**config.mk**
```make
export PLATFORM = asap7
export DESIGN_NAME = debug_host_ctrl
export DESIGN_NICKNAME = d
export VERILOG_FILES = /design/src/rtl/debug_host_ctrl.sv
export SDC_FILE = /design/constraint.sdc
export NUM_CORES = 1
export LEC_CHECK = 0
export BUFFER_PORTS_ARGS = -buffer_cell BUFx2_ASAP7_75t_R
export CORE_ASPECT_RATIO = 0.8
export CORE_MARGIN = 0.75
export CORE_UTILIZATION = 24
export CORNER = BC
export CTS_CLUSTER_DIAMETER = 20
export DETAILED_ROUTE_END_ITERATION = 6
export HOLD_SLACK_MARGIN = 12.0
export PLACE_DENSITY = 0.48
export SYNTH_ARGS = -nofsm -noshare
export SYNTH_HDL_FRONTEND = slang
export SYNTH_SLANG_ARGS = --single-unit
export TNS_END_PERCENT = 30
```
**constraint.sdc**
```tcl
# times in ps, capacitances in fF
create_clock -name i_clock -period 229 [get_ports i_clock]
set_input_delay 45.8 -clock i_clock [delete_from_list [all_inputs] [get_ports i_clock]]
set_output_delay 45.8 -clock i_clock [all_outputs]
set_load 0.5 [all_outputs]
```
**src/rtl/debug_host_ctrl.sv**
```systemverilog
// Host-side master for the MIPS debug UART protocol: streams a program image,
// issues run/step commands and reassembles the returned dump into 32-bit words.
module debug_host_ctrl #(
  parameter int PROG_AW = 8,
  parameter int DUMP_WORDS = 65,
  parameter int NB_TIMEOUT = 24,
  parameter logic [7:0] CMD_LOAD = 8'h01,
  parameter logic [7:0] CMD_RUN = 8'h02,
  parameter logic [7:0] CMD_STEP = 8'h03
) (
  input  logic               i_clock,
  input  logic               i_reset,
  input  logic               i_start,
  input  logic [PROG_AW:0]   i_prog_len,
  input  logic [7:0]         i_step_count,
  output logic [PROG_AW-1:0] o_prog_addr,
  input  logic [7:0]         i_prog_data,
  output logic [7:0]         o_tx_data,
  output logic               o_tx_start,
  input  logic               i_tx_done,
  input  logic [7:0]         i_rx_data,
  input  logic               i_rx_done,
  output logic [31:0]        o_dump_word,
  output logic               o_dump_valid,
  output logic [7:0]         o_dump_index,
  output logic               o_busy,
  output logic               o_done,
  output logic               o_error,
  output logic [3:0]         o_state
);

  localparam logic [3:0] S_IDLE    = 4'd0;
  localparam logic [3:0] S_TX_LOAD = 4'd1;
  localparam logic [3:0] S_LEN_LO  = 4'd2;
  localparam logic [3:0] S_LEN_HI  = 4'd3;
  localparam logic [3:0] S_FETCH   = 4'd4;
  localparam logic [3:0] S_TX_BYTE = 4'd5;
  localparam logic [3:0] S_TX_EXEC = 4'd6;
  localparam logic [3:0] S_RX_DUMP = 4'd7;
  localparam logic [3:0] S_DONE    = 4'd8;
  localparam logic [3:0] S_ERROR   = 4'd9;

  localparam int unsigned MAX_LEN_I = 1 << PROG_AW;
  localparam logic [PROG_AW:0] MAX_LEN = MAX_LEN_I[PROG_AW:0];
  localparam int unsigned LAST_WORD_I = DUMP_WORDS - 1;
  localparam logic [7:0] LAST_WORD = LAST_WORD_I[7:0];

  logic [3:0]            state_reg;
  logic [PROG_AW:0]      len_reg;
  logic [7:0]            steps_reg;
  logic [PROG_AW:0]      addr_reg;
  logic [7:0]            tx_data_reg;
  logic                  tx_start_reg;
  logic [23:0]           shift_reg;
  logic [1:0]            byte_cnt_reg;
  logic [7:0]            word_cnt_reg;
  logic [NB_TIMEOUT-1:0] tmo_reg;
  logic [31:0]           dump_word_reg;
  logic                  dump_valid_reg;
  logic [7:0]            dump_index_reg;
  logic                  busy_reg;
  logic                  done_reg;
  logic                  error_reg;

  logic [15:0]      len_ext;
  logic [PROG_AW:0] addr_inc;
  logic [PROG_AW:0] start_len;
  logic [7:0]       exec_cmd;

  assign len_ext   = 16'(len_reg);
  assign addr_inc  = addr_reg + 1'b1;
  assign start_len = (i_prog_len > MAX_LEN) ? MAX_LEN : i_prog_len;
  assign exec_cmd  = (steps_reg == 8'd0) ? CMD_RUN : CMD_STEP;

  always_ff @(posedge i_clock or negedge i_reset) begin
    if (!i_reset) begin
      state_reg      <= S_IDLE;
      len_reg        <= '0;
      steps_reg      <= '0;
      addr_reg       <= '0;
      tx_data_reg    <= '0;
      tx_start_reg   <= 1'b0;
      shift_reg      <= '0;
      byte_cnt_reg   <= '0;
      word_cnt_reg   <= '0;
      tmo_reg        <= '0;
      dump_word_reg  <= '0;
      dump_valid_reg <= 1'b0;
      dump_index_reg <= '0;
      busy_reg       <= 1'b0;
      done_reg       <= 1'b0;
      error_reg      <= 1'b0;
    end else begin
      tx_start_reg   <= 1'b0;
      dump_valid_reg <= 1'b0;
      case (state_reg)
        S_IDLE, S_DONE, S_ERROR: begin
          if (i_start) begin
            len_reg      <= start_len;
            steps_reg    <= i_step_count;
            addr_reg     <= '0;
            busy_reg     <= 1'b1;
            done_reg     <= 1'b0;
            error_reg    <= 1'b0;
            tx_data_reg  <= CMD_LOAD;
            tx_start_reg <= 1'b1;
            state_reg    <= S_TX_LOAD;
          end
        end
        S_TX_LOAD: begin
          if (i_tx_done) begin
            tx_data_reg  <= len_ext[7:0];
            tx_start_reg <= 1'b1;
            state_reg    <= S_LEN_LO;
          end
        end
        S_LEN_LO: begin
          if (i_tx_done) begin
            tx_data_reg  <= len_ext[15:8];
            tx_start_reg <= 1'b1;
            state_reg    <= S_LEN_HI;
          end
        end
        S_LEN_HI: begin
          if (i_tx_done) begin
            if (len_reg == '0) begin
              tx_data_reg  <= exec_cmd;
              tx_start_reg <= 1'b1;
              state_reg    <= S_TX_EXEC;
            end else begin
              state_reg <= S_FETCH;
            end
          end
        end
        S_FETCH: begin
          tx_start_reg <= 1'b1;
          state_reg    <= S_TX_BYTE;
        end
        S_TX_BYTE: begin
          if (i_tx_done) begin
            addr_reg <= addr_inc;
            if (addr_inc == len_reg) begin
              tx_data_reg  <= exec_cmd;
              tx_start_reg <= 1'b1;
              state_reg    <= S_TX_EXEC;
            end else begin
              state_reg <= S_FETCH;
            end
          end
        end
        S_TX_EXEC: begin
          if (i_tx_done) begin
            byte_cnt_reg <= '0;
            word_cnt_reg <= '0;
            tmo_reg      <= '0;
            state_reg    <= S_RX_DUMP;
          end
        end
        S_RX_DUMP: begin
          if (i_rx_done) begin
            tmo_reg      <= '0;
            byte_cnt_reg <= byte_cnt_reg + 2'd1;
            if (byte_cnt_reg == 2'd3) begin
              dump_word_reg  <= {i_rx_data, shift_reg};
              dump_valid_reg <= 1'b1;
              dump_index_reg <= word_cnt_reg;
              word_cnt_reg   <= word_cnt_reg + 8'd1;
              if (word_cnt_reg == LAST_WORD) begin
                // Step mode loops back for another step until the count runs out.
                if (steps_reg > 8'd1) begin
                  steps_reg    <= steps_reg - 8'd1;
                  tx_data_reg  <= CMD_STEP;
                  tx_start_reg <= 1'b1;
                  state_reg    <= S_TX_EXEC;
                end else begin
                  if (steps_reg != 8'd0) steps_reg <= 8'd0;
                  busy_reg  <= 1'b0;
                  done_reg  <= 1'b1;
                  state_reg <= S_DONE;
                end
              end
            end else begin
              shift_reg <= {i_rx_data, shift_reg[23:8]};
            end
          end else if (tmo_reg == '1) begin
            busy_reg  <= 1'b0;
            error_reg <= 1'b1;
            state_reg <= S_ERROR;
          end else begin
            tmo_reg <= tmo_reg + 1'b1;
          end
        end
        default: state_reg <= S_IDLE;
      endcase
    end
  end

  // ROM output stays stable while the address is held, so it feeds the UART directly.
  assign o_tx_data    = (state_reg == S_TX_BYTE) ? i_prog_data : tx_data_reg;
  assign o_prog_addr  = addr_reg[PROG_AW-1:0];
  assign o_tx_start   = tx_start_reg;
  assign o_dump_word  = dump_word_reg;
  assign o_dump_valid = dump_valid_reg;
  assign o_dump_index = dump_index_reg;
  assign o_busy       = busy_reg;
  assign o_done       = done_reg;
  assign o_error      = error_reg;
  assign o_state      = state_reg;

endmodule

```
### Word-level counts from Yosys, hierarchy flattened

Index checks and enable logic that the tools add are counted.
W data, S select, Z words.

* memories kept: 0
* RAM bits: 0
* bits in latches: 0
* logic and storage cells: 161
* ROM bits: 0
* output and inout bits: 65
* register bits: 141

* divide/modulo/power cells: 0
* shift-type cells: 0
* reduce and logical (&&, ||, !) cells: 23
* add/sub/neg operators: 5
* magnitude comparators: 2
* eq/ne operators: 34
* mux-type cells: 80
* bitwise logic cells: 1
* multiply operators: 0

Operators by type and width (number)
* $mux W8: 21
* $mux W24: 3
* $pmux W24 S2: 1
* $pmux W8 S6: 1
* $mux W4: 11
* $pmux W4 S8: 1
* $pmux W8 S2: 2
* $ne A2 B2 Y1 const B: 15
* $mux W1: 27
* $mux W9: 3
* $add A24 B1 Y24 const B: 1
* $eq A24 B24 Y1 const B: 1
* $ne A3 B3 Y1 const B: 6
* $pmux W9 S2: 1
* $reduce_and A6 Y1: 3
* $eq A4 B3 Y1 const B: 4
* $reduce_and A3 Y1: 5
* $reduce_and A12 Y1: 1
* $add A9 B1 Y9 const B: 1
* $eq A9 B9 Y1: 1
* $gt A9 B9 Y1 const B: 1
* $logic_not A9 Y1: 1
* $reduce_and A9 Y1: 1
* $add A8 B1 Y8 const B: 1
* other kinds (22): 32

### Longest topological paths before layout

Gate-level depths: netlist (run 1).

* depth after elaboration: 7
* depth in mapped cells: 9
* gate-level depth less buffers: 6

### Worst setup path before layout (run 1)

Ideal clock, no wire load.

* path kind: reg2reg
* start point: register addr_reg[5]
* end point: register tx_data_reg[0]
* slack: -15.0 ps
* buffers on the path: 0
* stages on the path, launching flop included: 7
* data arrival time: 229.3 ps
* path through: DFFASRHQNx1 > OR4x1 > OR2x4 > XNOR2x1 > OR5x1 > AOI21x1 > OA22x2

* word-level cells in the longest chain between the ends: 4

RTL lines
* start: declaration: RTL line 51 `logic [PROG_AW:0] addr_reg;`
* start signal: assignment: RTL line 141 `addr_reg <= addr_inc;`
* $add A9 B1 Y9: RTL line 71 `assign addr_inc = addr_reg + 1'b1;`
* $eq A9 B9 Y1: RTL line 142 `if (addr_inc == len_reg) begin`
* $ne A2 B2 Y1 (no line)
* $reduce_and A12 Y1 (no line)
* end signal: assignment: RTL line 112 `tx_data_reg <= len_ext[7:0];`
* end signal: assignment: RTL line 127 `tx_data_reg <= exec_cmd;`
* end signal: assignment: RTL line 143 `tx_data_reg <= exec_cmd;`
* end: declaration: RTL line 52 `logic [7:0] tx_data_reg;`

No other way between the ends.
A chain may end at the register's enable or synchronous reset.

### Worst setup path after layout (run 1)

* start point: register state_reg[0] (netlist: o_state[0])
* end point: output port o_tx_data[1]

* word-level cells in the longest chain between the ends: 2

RTL lines
* start: declaration: RTL line 48 `logic [3:0] state_reg;`
* start signal: assignment: RTL line 77 `state_reg <= S_IDLE;`
* start signal: assignment: RTL line 107 `state_reg <= S_TX_LOAD;`
* start signal: assignment: RTL line 114 `state_reg <= S_LEN_LO;`
* $eq A4 B3 Y1: RTL line 199 `assign o_tx_data = (state_reg == S_TX_BYTE) ? i_prog_data : tx_data_reg;`
* $mux W8: RTL line 199
* end: declaration: RTL line 18 `output logic [7:0] o_tx_data,`

No other way between the ends.

==> out/qor.txt, run 1 <==
Total GRT Usage -> 0.06092
post-synth top area share -> 0.4928
Startpoint Class -> register
cell types occupying the most area after synthesis -> DFFASRHQNx1, AO21x1, AND3x1
I/O pin cnt -> 103
Pins Over Slew Limit -> 0
post-place setup slack -> -7.815 ps
Clock Skews -> 8.198 ps
Yosys cell types -> 38
Post-DRT Antenna Nets -> 0
WL final -> 2.548 mm
HPWL after detailed placement -> 1.871 mm
Async S/R FF share, synth -> 1.000
CP top delay family -> simple AND/OR/NAND/NOR gates
max-cap viol count -> 0
Vias/cell -> 6.489
post-layout util -> 0.3254
synth cell count leaders -> DFFASRHQNx1, INVx1, AO21x1
final instance area -> 146.1 sq um
# rows -> 70
Peak supply drop -> 8.020 mV
Remaining Overflow, GRT -> 0
RSZ-0062 raised after global routing -> true
Worst-path clk slew -> 11 ps
CP Depth -> 6
TNS Setup -> -601.6 ps
ant diodes -> 0
Worst EP arrival -> 218 ps
worst-case clock buffer depth -> 2
Synth area leader -> DFFASRHQNx1
Layout area overhead -> 34.71%
largest net degree at the start of global routing -> 34
final setup fails -> 81
sequential area share after synthesis -> 0.4928
TritonCTS clock tree -> done
die footprint -> 518.3 sq um
1st-iter DRT viols -> 176
Cell Count Post-Placement -> 1,176
Finished Layout Cells -> 1,267
Buffers on Ports -> 102
Reg2Reg Launch Point -> o_state[1]
Final Hold Viols -> 0
Req. time, crit path -> 183 ps
min Tclk post-route -> 264.3 ps
sequential cell area -> 53.45 sq um
clock latency on the worst-skew pair -> 62 ps
Clock Sink Count -> 141
worst setup path class -> register to output port
root buf cell -> BUFx8
Slowest-stage cell, CP -> DFFASRHQNx1
Multi-input gate area -> 48.36 sq um
count leader, synth -> DFFASRHQNx1
1st-pass router iterations -> 5
DRC Markers -> 0
synth warn -> 1
kind of end point of the critical path -> output port
routed vias -> 8,222
Layout Nets -> 1,152
Max transition margin -> 0.7269
Critical path destination -> o_tx_data[1]
crit-path most repeated cell -> BUFx3
per-cell routed wire length -> 2.011 microns
first-pass GRT wire length -> 3.943 mm
Worst R2R Path Depth -> 11
crit path cell chain -> BUFx3 -> BUFx6f -> OR4x1 -> NAND2x1 -> OA21x2 -> BUFx3
Post-Synthesis Cells -> 735
Starting Density -> 0.2415
R2R Path End -> tmo_reg[3]
maximum fanout along the worst path -> 6
outcome -> finished with violations
Worst Hold Class -> input port to async pin
Power Total -> 4.947 mW
global placement routability congestion -> 0.5467
Synth Register Bits -> 141
ys flop type -> DFFASRHQNx1
die width -> 25.27 microns
syn_area_per_cell -> 0.1476 sq um
Die Ht -> 20.51 microns
pwr/cell area -> 33,860 mW/mm^2
Leak Pwr -> 82.27 nW
number of global-route vias before repair -> 7,274
Mapped Area -> 108.5 sq um
R2R setup slack -> -18 ps
crit-path max cell delay -> 44 ps
Inserted Clock Buffers -> 17
Final WS setup -> -35.28 ps
CP bufs+invs -> 3
Max Clk Rate -> 3.784 GHz
fin crit share -> 1.154
failing checks -> negative setup slack
H-Tree Depth -> 4
CP Launch Point -> o_state[0]
Slew @ Worst Pin -> 87.40 ps
share of cells above drive strength 1 -> 0.3824
max reg flops -> 32
fill cell count -> 2,161
Cell Area, Placed -> 132.8 sq um
Hold Slack -> 14.91 ps
Core ar. -> 449.1 sq um
[report_power, final]
group,total [mW],switching (mW),internal (mW),leakage (nW)
Sequential,1.59,0.278,1.31,15.6
Clock,1.25,0.485,0.761,6.75
Combinational,2.11,0.958,1.15,60.0
Total,4.95,1.72,3.23,82.3
[cell type report]
| type | count | area share |
|---|---|---|
| tie cells | 141 | 0.04221 |
| well taps | 140 | 0.02794 |
| repair buffers | 266 | 0.1552 |
| inverters | 83 | 0.02565 |
| clock inverters | 12 | 0.01257 |
| clock buffers | 20 | 0.03962 |
| flip-flops and latches | 141 | 0.3658 |
| multi-input cells | 464 | 0.3310 |
[placed cells by master, fill, tap and decap left out, types with 3 or more instances in the layout]
cell and count:
DFFASRHQNx1 141, TIEHIx1 141, BUFx2 136, BUFx3 109, INVx1 76, AO21x1 57, AND3x1 56, NAND2x1 48
OA21x2 48, OAI21x1 31, AOI21x1 29, OR3x1 24, NOR2x1 21, AND2x2 21, OR4x1 20, BUFx6f 19
BUFx16f 16, OR5x1 13, XOR2x2 13, OR2x2 12, OAI22x1 10, XNOR2x2 7, OA211x2 7, INVx2 6
AND4x1 6, AO32x1 6, INVx5 6, AO22x1 5, AOI22x1 4, INVx3 3, NOR3x1 3, OR2x6 3
[what timing repair did]
| item | in CTS | in global routing |
|---|---|---|
| setup buffers | 6 | 15 |
| gates cloned | 2 | 0 |
| hold buffers | 35 | 1 |
| gates resized for setup | 11 | 19 |
| hold endpoints to repair | 56 | 1 |
| setup endpoints to repair | 33 | 69 |
| pin swaps | 14 | 39 |
[worst min-delay path by stage]
stage / cells after the start / endpoint / startpoint / slack (ps)
2_1_floorplan: 0 / addr_reg[0] / i_reset / 29
5_1_grt: 3 / shift_reg[20] / i_rx_data[4] / 12
3_3_place_gp: 1 / tmo_reg[23] / tmo_reg[23] / 40
4_1_cts: 3 / shift_reg[23] / i_rx_data[7] / 12
6_report: 3 / o_dump_word[24] / i_reset / 15
3_5_place_dp: 1 / tmo_reg[23] / tmo_reg[23] / 40
[worst min-delay path: cells and delay by family]
| family | cells | cell delay, ps |
|---|---|---|
| buffers and inverters | 3 | 49 |
[metal layers]
metal / GRT usage / routed length [microns] / up-vias
M7: 0 / 0 / -
M6: 0 / 0 / 0
M5: 0.01555 / 59 / 0
M4: 0.01914 / 167 / 77
M3: 0.1102 / 1172 / 346
M2: 0.1545 / 1148 / 4663
M1: - / - / 3136
[logic make-up (layout without fill, tap and decap cells)]
logic type                after synthesis  in the layout  share of synthesized area
and+or+nand+nor                       240            240                     0.2063
AOI/OAI and AO/OA                     203            203                     0.2031
DFF                                   141            141                     0.4928
buffers and inverters                 129            381                    0.06614
xor gates and xnor gates               21             21                    0.03119
other                                   1            141                  0.0004033
Power figures use the tool's default switching activity.
==> run 2, diff against run 1 <==
--- a/config.mk
+++ b/config.mk
@@ -5,15 +5,15 @@
 export SDC_FILE = /design/constraint.sdc
 export NUM_CORES = 1
 export LEC_CHECK = 0
+export ABC_CLOCK_PERIOD_IN_PS = 280
 export BUFFER_PORTS_ARGS = -buffer_cell BUFx2_ASAP7_75t_R
 export CORE_ASPECT_RATIO = 0.8
-export CORE_MARGIN = 0.75
 export CORE_UTILIZATION = 24
 export CORNER = BC
 export CTS_CLUSTER_DIAMETER = 20
 export DETAILED_ROUTE_END_ITERATION = 6
 export HOLD_SLACK_MARGIN = 12.0
-export PLACE_DENSITY = 0.48
+export PLACE_DENSITY = 0.47
 export SYNTH_ARGS = -nofsm -noshare
 export SYNTH_HDL_FRONTEND = slang
 export SYNTH_SLANG_ARGS = --single-unit
==> constraint.sdc (replaced) <==
# times in ps, capacitances in fF
create_clock -name i_clock -period 280 [get_ports i_clock]
set_input_delay 56 -clock i_clock [delete_from_list [all_inputs] [get_ports i_clock]]
set_output_delay 56 -clock i_clock [all_outputs]
set_load 0.5 [all_outputs]
==> run 2 against run 1 <==
Against the previous run: the run now ends clean; first-iteration DRC count rose by 33%; global-route usage fell by 0.42 points; largest cell class unchanged; largest power group unchanged; final area fell by 8.3%; power fell by 23%; wire length fell by 1.1%; clock power fell by 17%; critical path depth fell by 1.
==> out/qor.txt, run 2 (synthesis gave the netlist of run 1 again) <==
final instance area -> 134.0 sq um (was 146.1 sq um)
Finished Layout Cells -> 1,150 (was 1,267)
Worst Hold Class -> input port to register (was input port to async pin)
WL final -> 2.521 mm (was 2.548 mm)
Req. time, crit path -> 224 ps (was 183 ps)
final setup fails -> 0 (was 81)
Slowest-stage cell, CP -> DFFASRHQNx1 (unchanged)
H-Tree Depth -> 4 (unchanged)
TritonCTS clock tree -> done (unchanged)
Peak supply drop -> 8.382 mV (was 8.020 mV)
Reg2Reg Launch Point -> o_state[1] (unchanged)
I/O pin cnt -> 103 (unchanged)
post-layout util -> 0.2992 (was 0.3254)
routed vias -> 7,794 (was 8,222)
Inserted Clock Buffers -> 17 (unchanged)
largest net degree at the start of global routing -> 51 (was 34)
RSZ-0062 raised after global routing -> false (was true)
first-pass GRT wire length -> 3.854 mm (was 3.943 mm)
Vias/cell -> 6.777 (was 6.489)
Buffers on Ports -> 102 (unchanged)
Power Total -> 3.814 mW (was 4.947 mW)
worst hold start -> i_rx_data[0]
Clock Skews -> 5.197 ps (was 8.198 ps)
Final WS setup -> 8.019 ps (was -35.28 ps)
Layout area overhead -> 23.58% (was 34.71%)
min Tclk post-route -> 272.0 ps
global placement routability congestion -> 0.5567 (was 0.5467)
R2R setup slack -> 16 ps (was -18 ps)
Final Hold Viols -> 0 (unchanged)
Slew @ Worst Pin -> 153.4 ps (was 87.40 ps)
Startpoint Class -> register (unchanged)
Hold Slack -> 14.76 ps (was 14.91 ps)
Core ar. -> 448.0 sq um (was 449.1 sq um)
ant diodes -> 0 (unchanged)
Total GRT Usage -> 0.05677 (was 0.06092)
die width -> 25.77 microns (was 25.27 microns)
outcome -> finished clean (was finished with violations)
crit path cell chain -> BUFx3 -> OR4x2 -> NAND2x1 -> OA21x2 -> BUFx2 (was BUFx3 -> BUFx6f -> OR4x1 -> NAND2x1 -> OA21x2 -> BUFx3)
TNS Setup -> 0 ps (was -601.6 ps)
die footprint -> 541.5 sq um (was 518.3 sq um)
worst-case clock buffer depth -> 2 (unchanged)
clock latency on the worst-skew pair -> 60 ps (was 62 ps)
R2R Path End -> steps_reg[7] (was tmo_reg[3])
post-place setup slack -> 30.93 ps (was -7.815 ps)
worst setup path class -> register to output port (unchanged)
Leak Pwr -> 67.57 nW (was 82.27 nW)
Hold Path Cell Cnt -> 2
Die Ht -> 21.01 microns (was 20.51 microns)
Worst EP arrival -> 216 ps (was 218 ps)
maximum fanout along the worst path -> 7 (was 6)
Worst-path clk slew -> 11 ps (about the same)
# rows -> 70 (unchanged)
Hold Path Sink -> shift_reg[16]
Pins Over Slew Limit -> 0 (unchanged)
CP Launch Point -> o_state[2] (was o_state[0])
Cell Area, Placed -> 125.0 sq um (was 132.8 sq um)
Remaining Overflow, GRT -> 0 (unchanged)
Max Clk Rate -> 3.677 GHz
max-cap viol count -> 0 (unchanged)
fin crit share -> 0.9714
root buf cell -> BUFx8 (unchanged)
DRC Markers -> 0 (unchanged)
number of global-route vias before repair -> 7,112 (was 7,274)
Max transition margin -> 0.5208 (was 0.7269)
share of cells above drive strength 1 -> 0.3020 (was 0.3824)
Starting Density -> 0.2421 (was 0.2415)
Post-DRT Antenna Nets -> 0 (unchanged)
per-cell routed wire length -> 2.192 microns (was 2.011 microns)
most frequent cells in the layout -> DFFASRHQNx1, TIEHIx1, BUFx2 (unchanged)
Layout Nets -> 1,035 (was 1,152)
Clock Sink Count -> 141 (unchanged)
kind of end point of the critical path -> output port (unchanged)
Cell Count Post-Placement -> 1,097 (was 1,176)
max reg flops -> 32 (unchanged)
1st-pass router iterations -> 3 (was 5)
HPWL after detailed placement -> 1.857 mm (was 1.871 mm)
pwr/cell area -> 28,460 mW/mm^2 (was 33,860 mW/mm^2)
1st-iter DRT viols -> 234 (was 176)
crit-path max cell delay -> 52 ps (was 44 ps)
Worst R2R Path Depth -> 9 (was 11)
run 2: worst max-delay path by stage:
stage                              end  slack, ps
after floorplan           o_tx_data[4]         35
after global placement    steps_reg[7]         32
after detailed placement    tmo_reg[7]         31
after CTS                 o_tx_data[0]          3
after global routing      o_tx_data[0]      0.006
final                     o_tx_data[1]          8
run 2: critical path, delay by kind of cell, from the launching register on:
family / cells / cell delay (ps)
flip-flops: 1 / 52
AND/OR/NAND/NOR: 2 / 48
buffers and inverters: 2 / 37
AO/OA/AOI/OAI: 1 / 17
run 2: final cells by class:
class	count	area, sq um
tap	140	4.082
fill	2131	314.0
clock inverter	10	0.9185
clock buffer	22	6.255
timing repair buffer	149	11.61
sequential	141	53.45
inverter	83	3.689
tie	141	6.167
multi-input combinational	464	47.87
run 2: per-layer routing:
layer  up-vias  wire length, microns  track usage
M3         335                  1151       0.1035
M6           0                     0            0
M5           2                    61      0.01225
M1        2902                     -            -
M4          76                   197      0.02485
M7           -                     0            0
M2        4479                  1111       0.1384
run 2: what timing repair did:
action                                 CTS  global route
setup endpoints to repair                8             8
resized for setup                        7             1
pin swaps                                1             2
setup buffers                            7             1
endpoints found under the hold margin   17             0
cloned                                   1             0
hold buffers                            12             0
run 2: power breakdown:
part	internal, mW	total, mW	switching, mW
registers	1.07	1.36	0.286
clock network	0.658	1.04	0.378
logic	0.744	1.42	0.675
==> run 3, diff against run 2 <==
--- a/config.mk
+++ b/config.mk
@@ -6,14 +6,14 @@
 export NUM_CORES = 1
 export LEC_CHECK = 0
 export ABC_CLOCK_PERIOD_IN_PS = 280
-export BUFFER_PORTS_ARGS = -buffer_cell BUFx2_ASAP7_75t_R
 export CORE_ASPECT_RATIO = 0.8
-export CORE_UTILIZATION = 24
+export CORE_UTILIZATION = 60
 export CORNER = BC
 export CTS_CLUSTER_DIAMETER = 20
 export DETAILED_ROUTE_END_ITERATION = 6
+export DONT_BUFFER_PORTS = 1
 export HOLD_SLACK_MARGIN = 12.0
-export PLACE_DENSITY = 0.47
+export PLACE_DENSITY = 0.83
 export SYNTH_ARGS = -nofsm -noshare
 export SYNTH_HDL_FRONTEND = slang
 export SYNTH_SLANG_ARGS = --single-unit
==> run 3 against run 2 <==
Against the previous run: via count shrank 1.2%; worst hold slack worse by 5.6 ps; final area fell by 7.2%; maximum frequency is 1.1% lower; combinational power decreased by 9.9%; global-route usage is 5.1 points higher; die area shrank 56%; clock skew is 0.32 ps higher; sequential cell count is the same; setup slack worse by 3.0 ps; critical path depth did not move; sequential power barely moved.
==> out/qor.txt, run 3 (synthesis gave the netlist of run 1 again) <==
Buffers on Ports -> 0 (was 102)
Worst Hold Class -> input port to async pin (was input port to register)
fin crit share -> 0.9821 (was 0.9714)
kind of end point of the critical path -> output port (unchanged)
final instance area -> 124.4 sq um (was 134.0 sq um)
Clock Skews -> 5.514 ps (was 5.197 ps)
Remaining Overflow, GRT -> 0 (unchanged)
Worst EP arrival -> 219 ps (was 216 ps)
clock latency on the worst-skew pair -> 64 ps (was 60 ps)
Leak Pwr -> 60.18 nW (was 67.57 nW)
Layout area overhead -> 14.71% (was 23.58%)
Max transition margin -> 0.2018 (was 0.5208)
Starting Density -> 0.6104 (was 0.2421)
first-pass GRT wire length -> 3.332 mm (was 3.854 mm)
most frequent cells in the layout -> DFFASRHQNx1, TIEHIx1, INVx1 (was DFFASRHQNx1, TIEHIx1, BUFx2)
Startpoint Class -> register (unchanged)
M4 Routed Length -> 279 microns (was 197 microns)
Slowest-stage cell, CP -> DFFASRHQNx1 (unchanged)
worst setup path class -> register to output port (unchanged)
maximum fanout along the worst path -> 20 (was 7)
Final Hold Viols -> 0 (unchanged)
Worst-path clk slew -> 13 ps (was 11 ps)
Vias/cell -> 7.553 (was 6.777)
Clock Sink Count -> 141 (unchanged)
crit path cell chain -> INVx1 -> AND4x1 -> BUFx5 -> AND2x2 -> AO21x1 (was BUFx3 -> OR4x2 -> NAND2x1 -> OA21x2 -> BUFx2)
1st-iter DRT viols -> 210 (was 234)
fill cell count -> 815 (was 2,131)
root buf cell -> BUFx4 (was BUFx8)
TritonCTS clock tree -> done (unchanged)
Worst R2R Path Depth -> 9 (unchanged)
crit-path max cell delay -> 54 ps (was 52 ps)
outcome -> finished clean (unchanged)
wl on M2 -> 700 microns (was 1.111 mm)
die width -> 17.03 microns (was 25.77 microns)
Cell Area, Placed -> 115.3 sq um (was 125.0 sq um)
final setup fails -> 0 (unchanged)
largest net degree at the start of global routing -> 142 (was 51)
pwr/cell area -> 27,020 mW/mm^2 (was 28,460 mW/mm^2)
H-Tree Depth -> 4 (unchanged)
share of cells above drive strength 1 -> 0.2427 (was 0.3020)
Layout Nets -> 957 (was 1,035)
Total GRT Usage -> 0.1079 (was 0.05677)
Routed M3 length -> 1.054 mm (was 1.151 mm)
post-place setup slack -> 34.19 ps (was 30.93 ps)
Peak supply drop -> 11.15 mV (was 8.382 mV)
Inserted Clock Buffers -> 17 (unchanged)
max-cap viol count -> 0 (unchanged)
Slew @ Worst Pin -> 255.4 ps (was 153.4 ps)
1st-pass router iterations -> 4 (was 3)
WL final -> 2.104 mm (was 2.521 mm)
per-cell routed wire length -> 2.065 microns (was 2.192 microns)
max reg flops -> 32 (unchanged)
Post-DRT Antenna Nets -> 0 (unchanged)
HPWL after detailed placement -> 1.492 mm (was 1.857 mm)
Die Ht -> 14.03 microns (was 21.01 microns)
DRC Markers -> 0 (unchanged)
I/O pin cnt -> 103 (unchanged)
routed vias -> 7,697 (was 7,794)
CP top delay family -> flip-flops (unchanged)
CP bufs+invs -> 2 (unchanged)
Hold Slack -> 9.191 ps (was 14.76 ps)
min Tclk post-route -> 275.0 ps (was 272.0 ps)
Core ar. -> 177.7 sq um (was 448.0 sq um)
number of global-route vias before repair -> 6,831 (was 7,112)
die footprint -> 238.9 sq um (was 541.5 sq um)
Req. time, crit path -> 224 ps (about the same)
post-layout util -> 0.7001 (was 0.2992)
global placement routability congestion -> 0.5973 (was 0.5567)
Pins Over Slew Limit -> 0 (unchanged)
Max Clk Rate -> 3.636 GHz (was 3.677 GHz)
worst-case clock buffer depth -> 2 (unchanged)
ant diodes -> 0 (unchanged)
# rows -> 44 (was 70)
Final WS setup -> 5.001 ps (was 8.019 ps)
highest metal used -> M5
CP Depth -> 5 (unchanged)
[run 3: path summary, 6_finish.rpt]
kind / start / endpoint / slack (ps)
setup reg to reg: o_state[1] / steps_reg[7] / 20
setup / recovery: o_state[0] / o_tx_data[0] / 5
hold / removal: i_reset / o_dump_word[22] / 9
max in group asynchronous: i_reset / tmo_reg[5] / 183
min in group i_clock: i_prog_len[4] / len_reg[4] / 15
hold reg to reg: tmo_reg[23] / tmo_reg[23] / 40
[run 3: worst register-to-register path, delay by kind of cell (launching register included)]
family                 cells  stage delay, ps
buffers and inverters      3              55
AOI/OAI and AO/OA          4              99
DFF                        1              50
and+or+nand+nor            2              42
[run 3: area by class of cell]
class	count	area [sq um]	share of cell area
Inverter	83	3.689	0.02965
Clock buffer	20	3.747	0.03012
Timing Repair Buffer	71	5.759	0.04629
Tie cell	141	6.167	0.04957
Tap cell	88	2.566	0.02063
Clock inverter	11	1.225	0.009844
Multi-Input combinational cell	464	47.81	0.3843
Sequential cell	141	53.45	0.4296
[run 3: timing repair]
| action | in CTS | in global routing |
|---|---|---|
| endpoints found under the setup margin | 2 | 8 |
| hold buffers | 42 | 6 |
| setup buffers | 2 | 3 |
| hold endpoints to repair | 178 | 7 |
[run 3: per-stage QoR]
stage	total power [mW]	TNS, ps	std cells
after floorplan	2.428	0	875
after global placement	2.530	0	935
after detailed placement	2.558	0	935
after CTS	3.338	0	1010
after global routing	3.466	-2.093	1019
final	3.361	0	1019
[run 3: routing by layer]
layer,global-route usage,vias to the layer above
M1,-,2745
M2,0.2499,4213
M3,0.2161,647
M4,0.03628,92
M5,0.02796,0
M6,0,0
M7,0,-
[run 3: report_power, final]
part	internal, mW	switching [mW]
sequential	1.07	0.289
clock	0.396	0.323
combinational	0.645	0.635
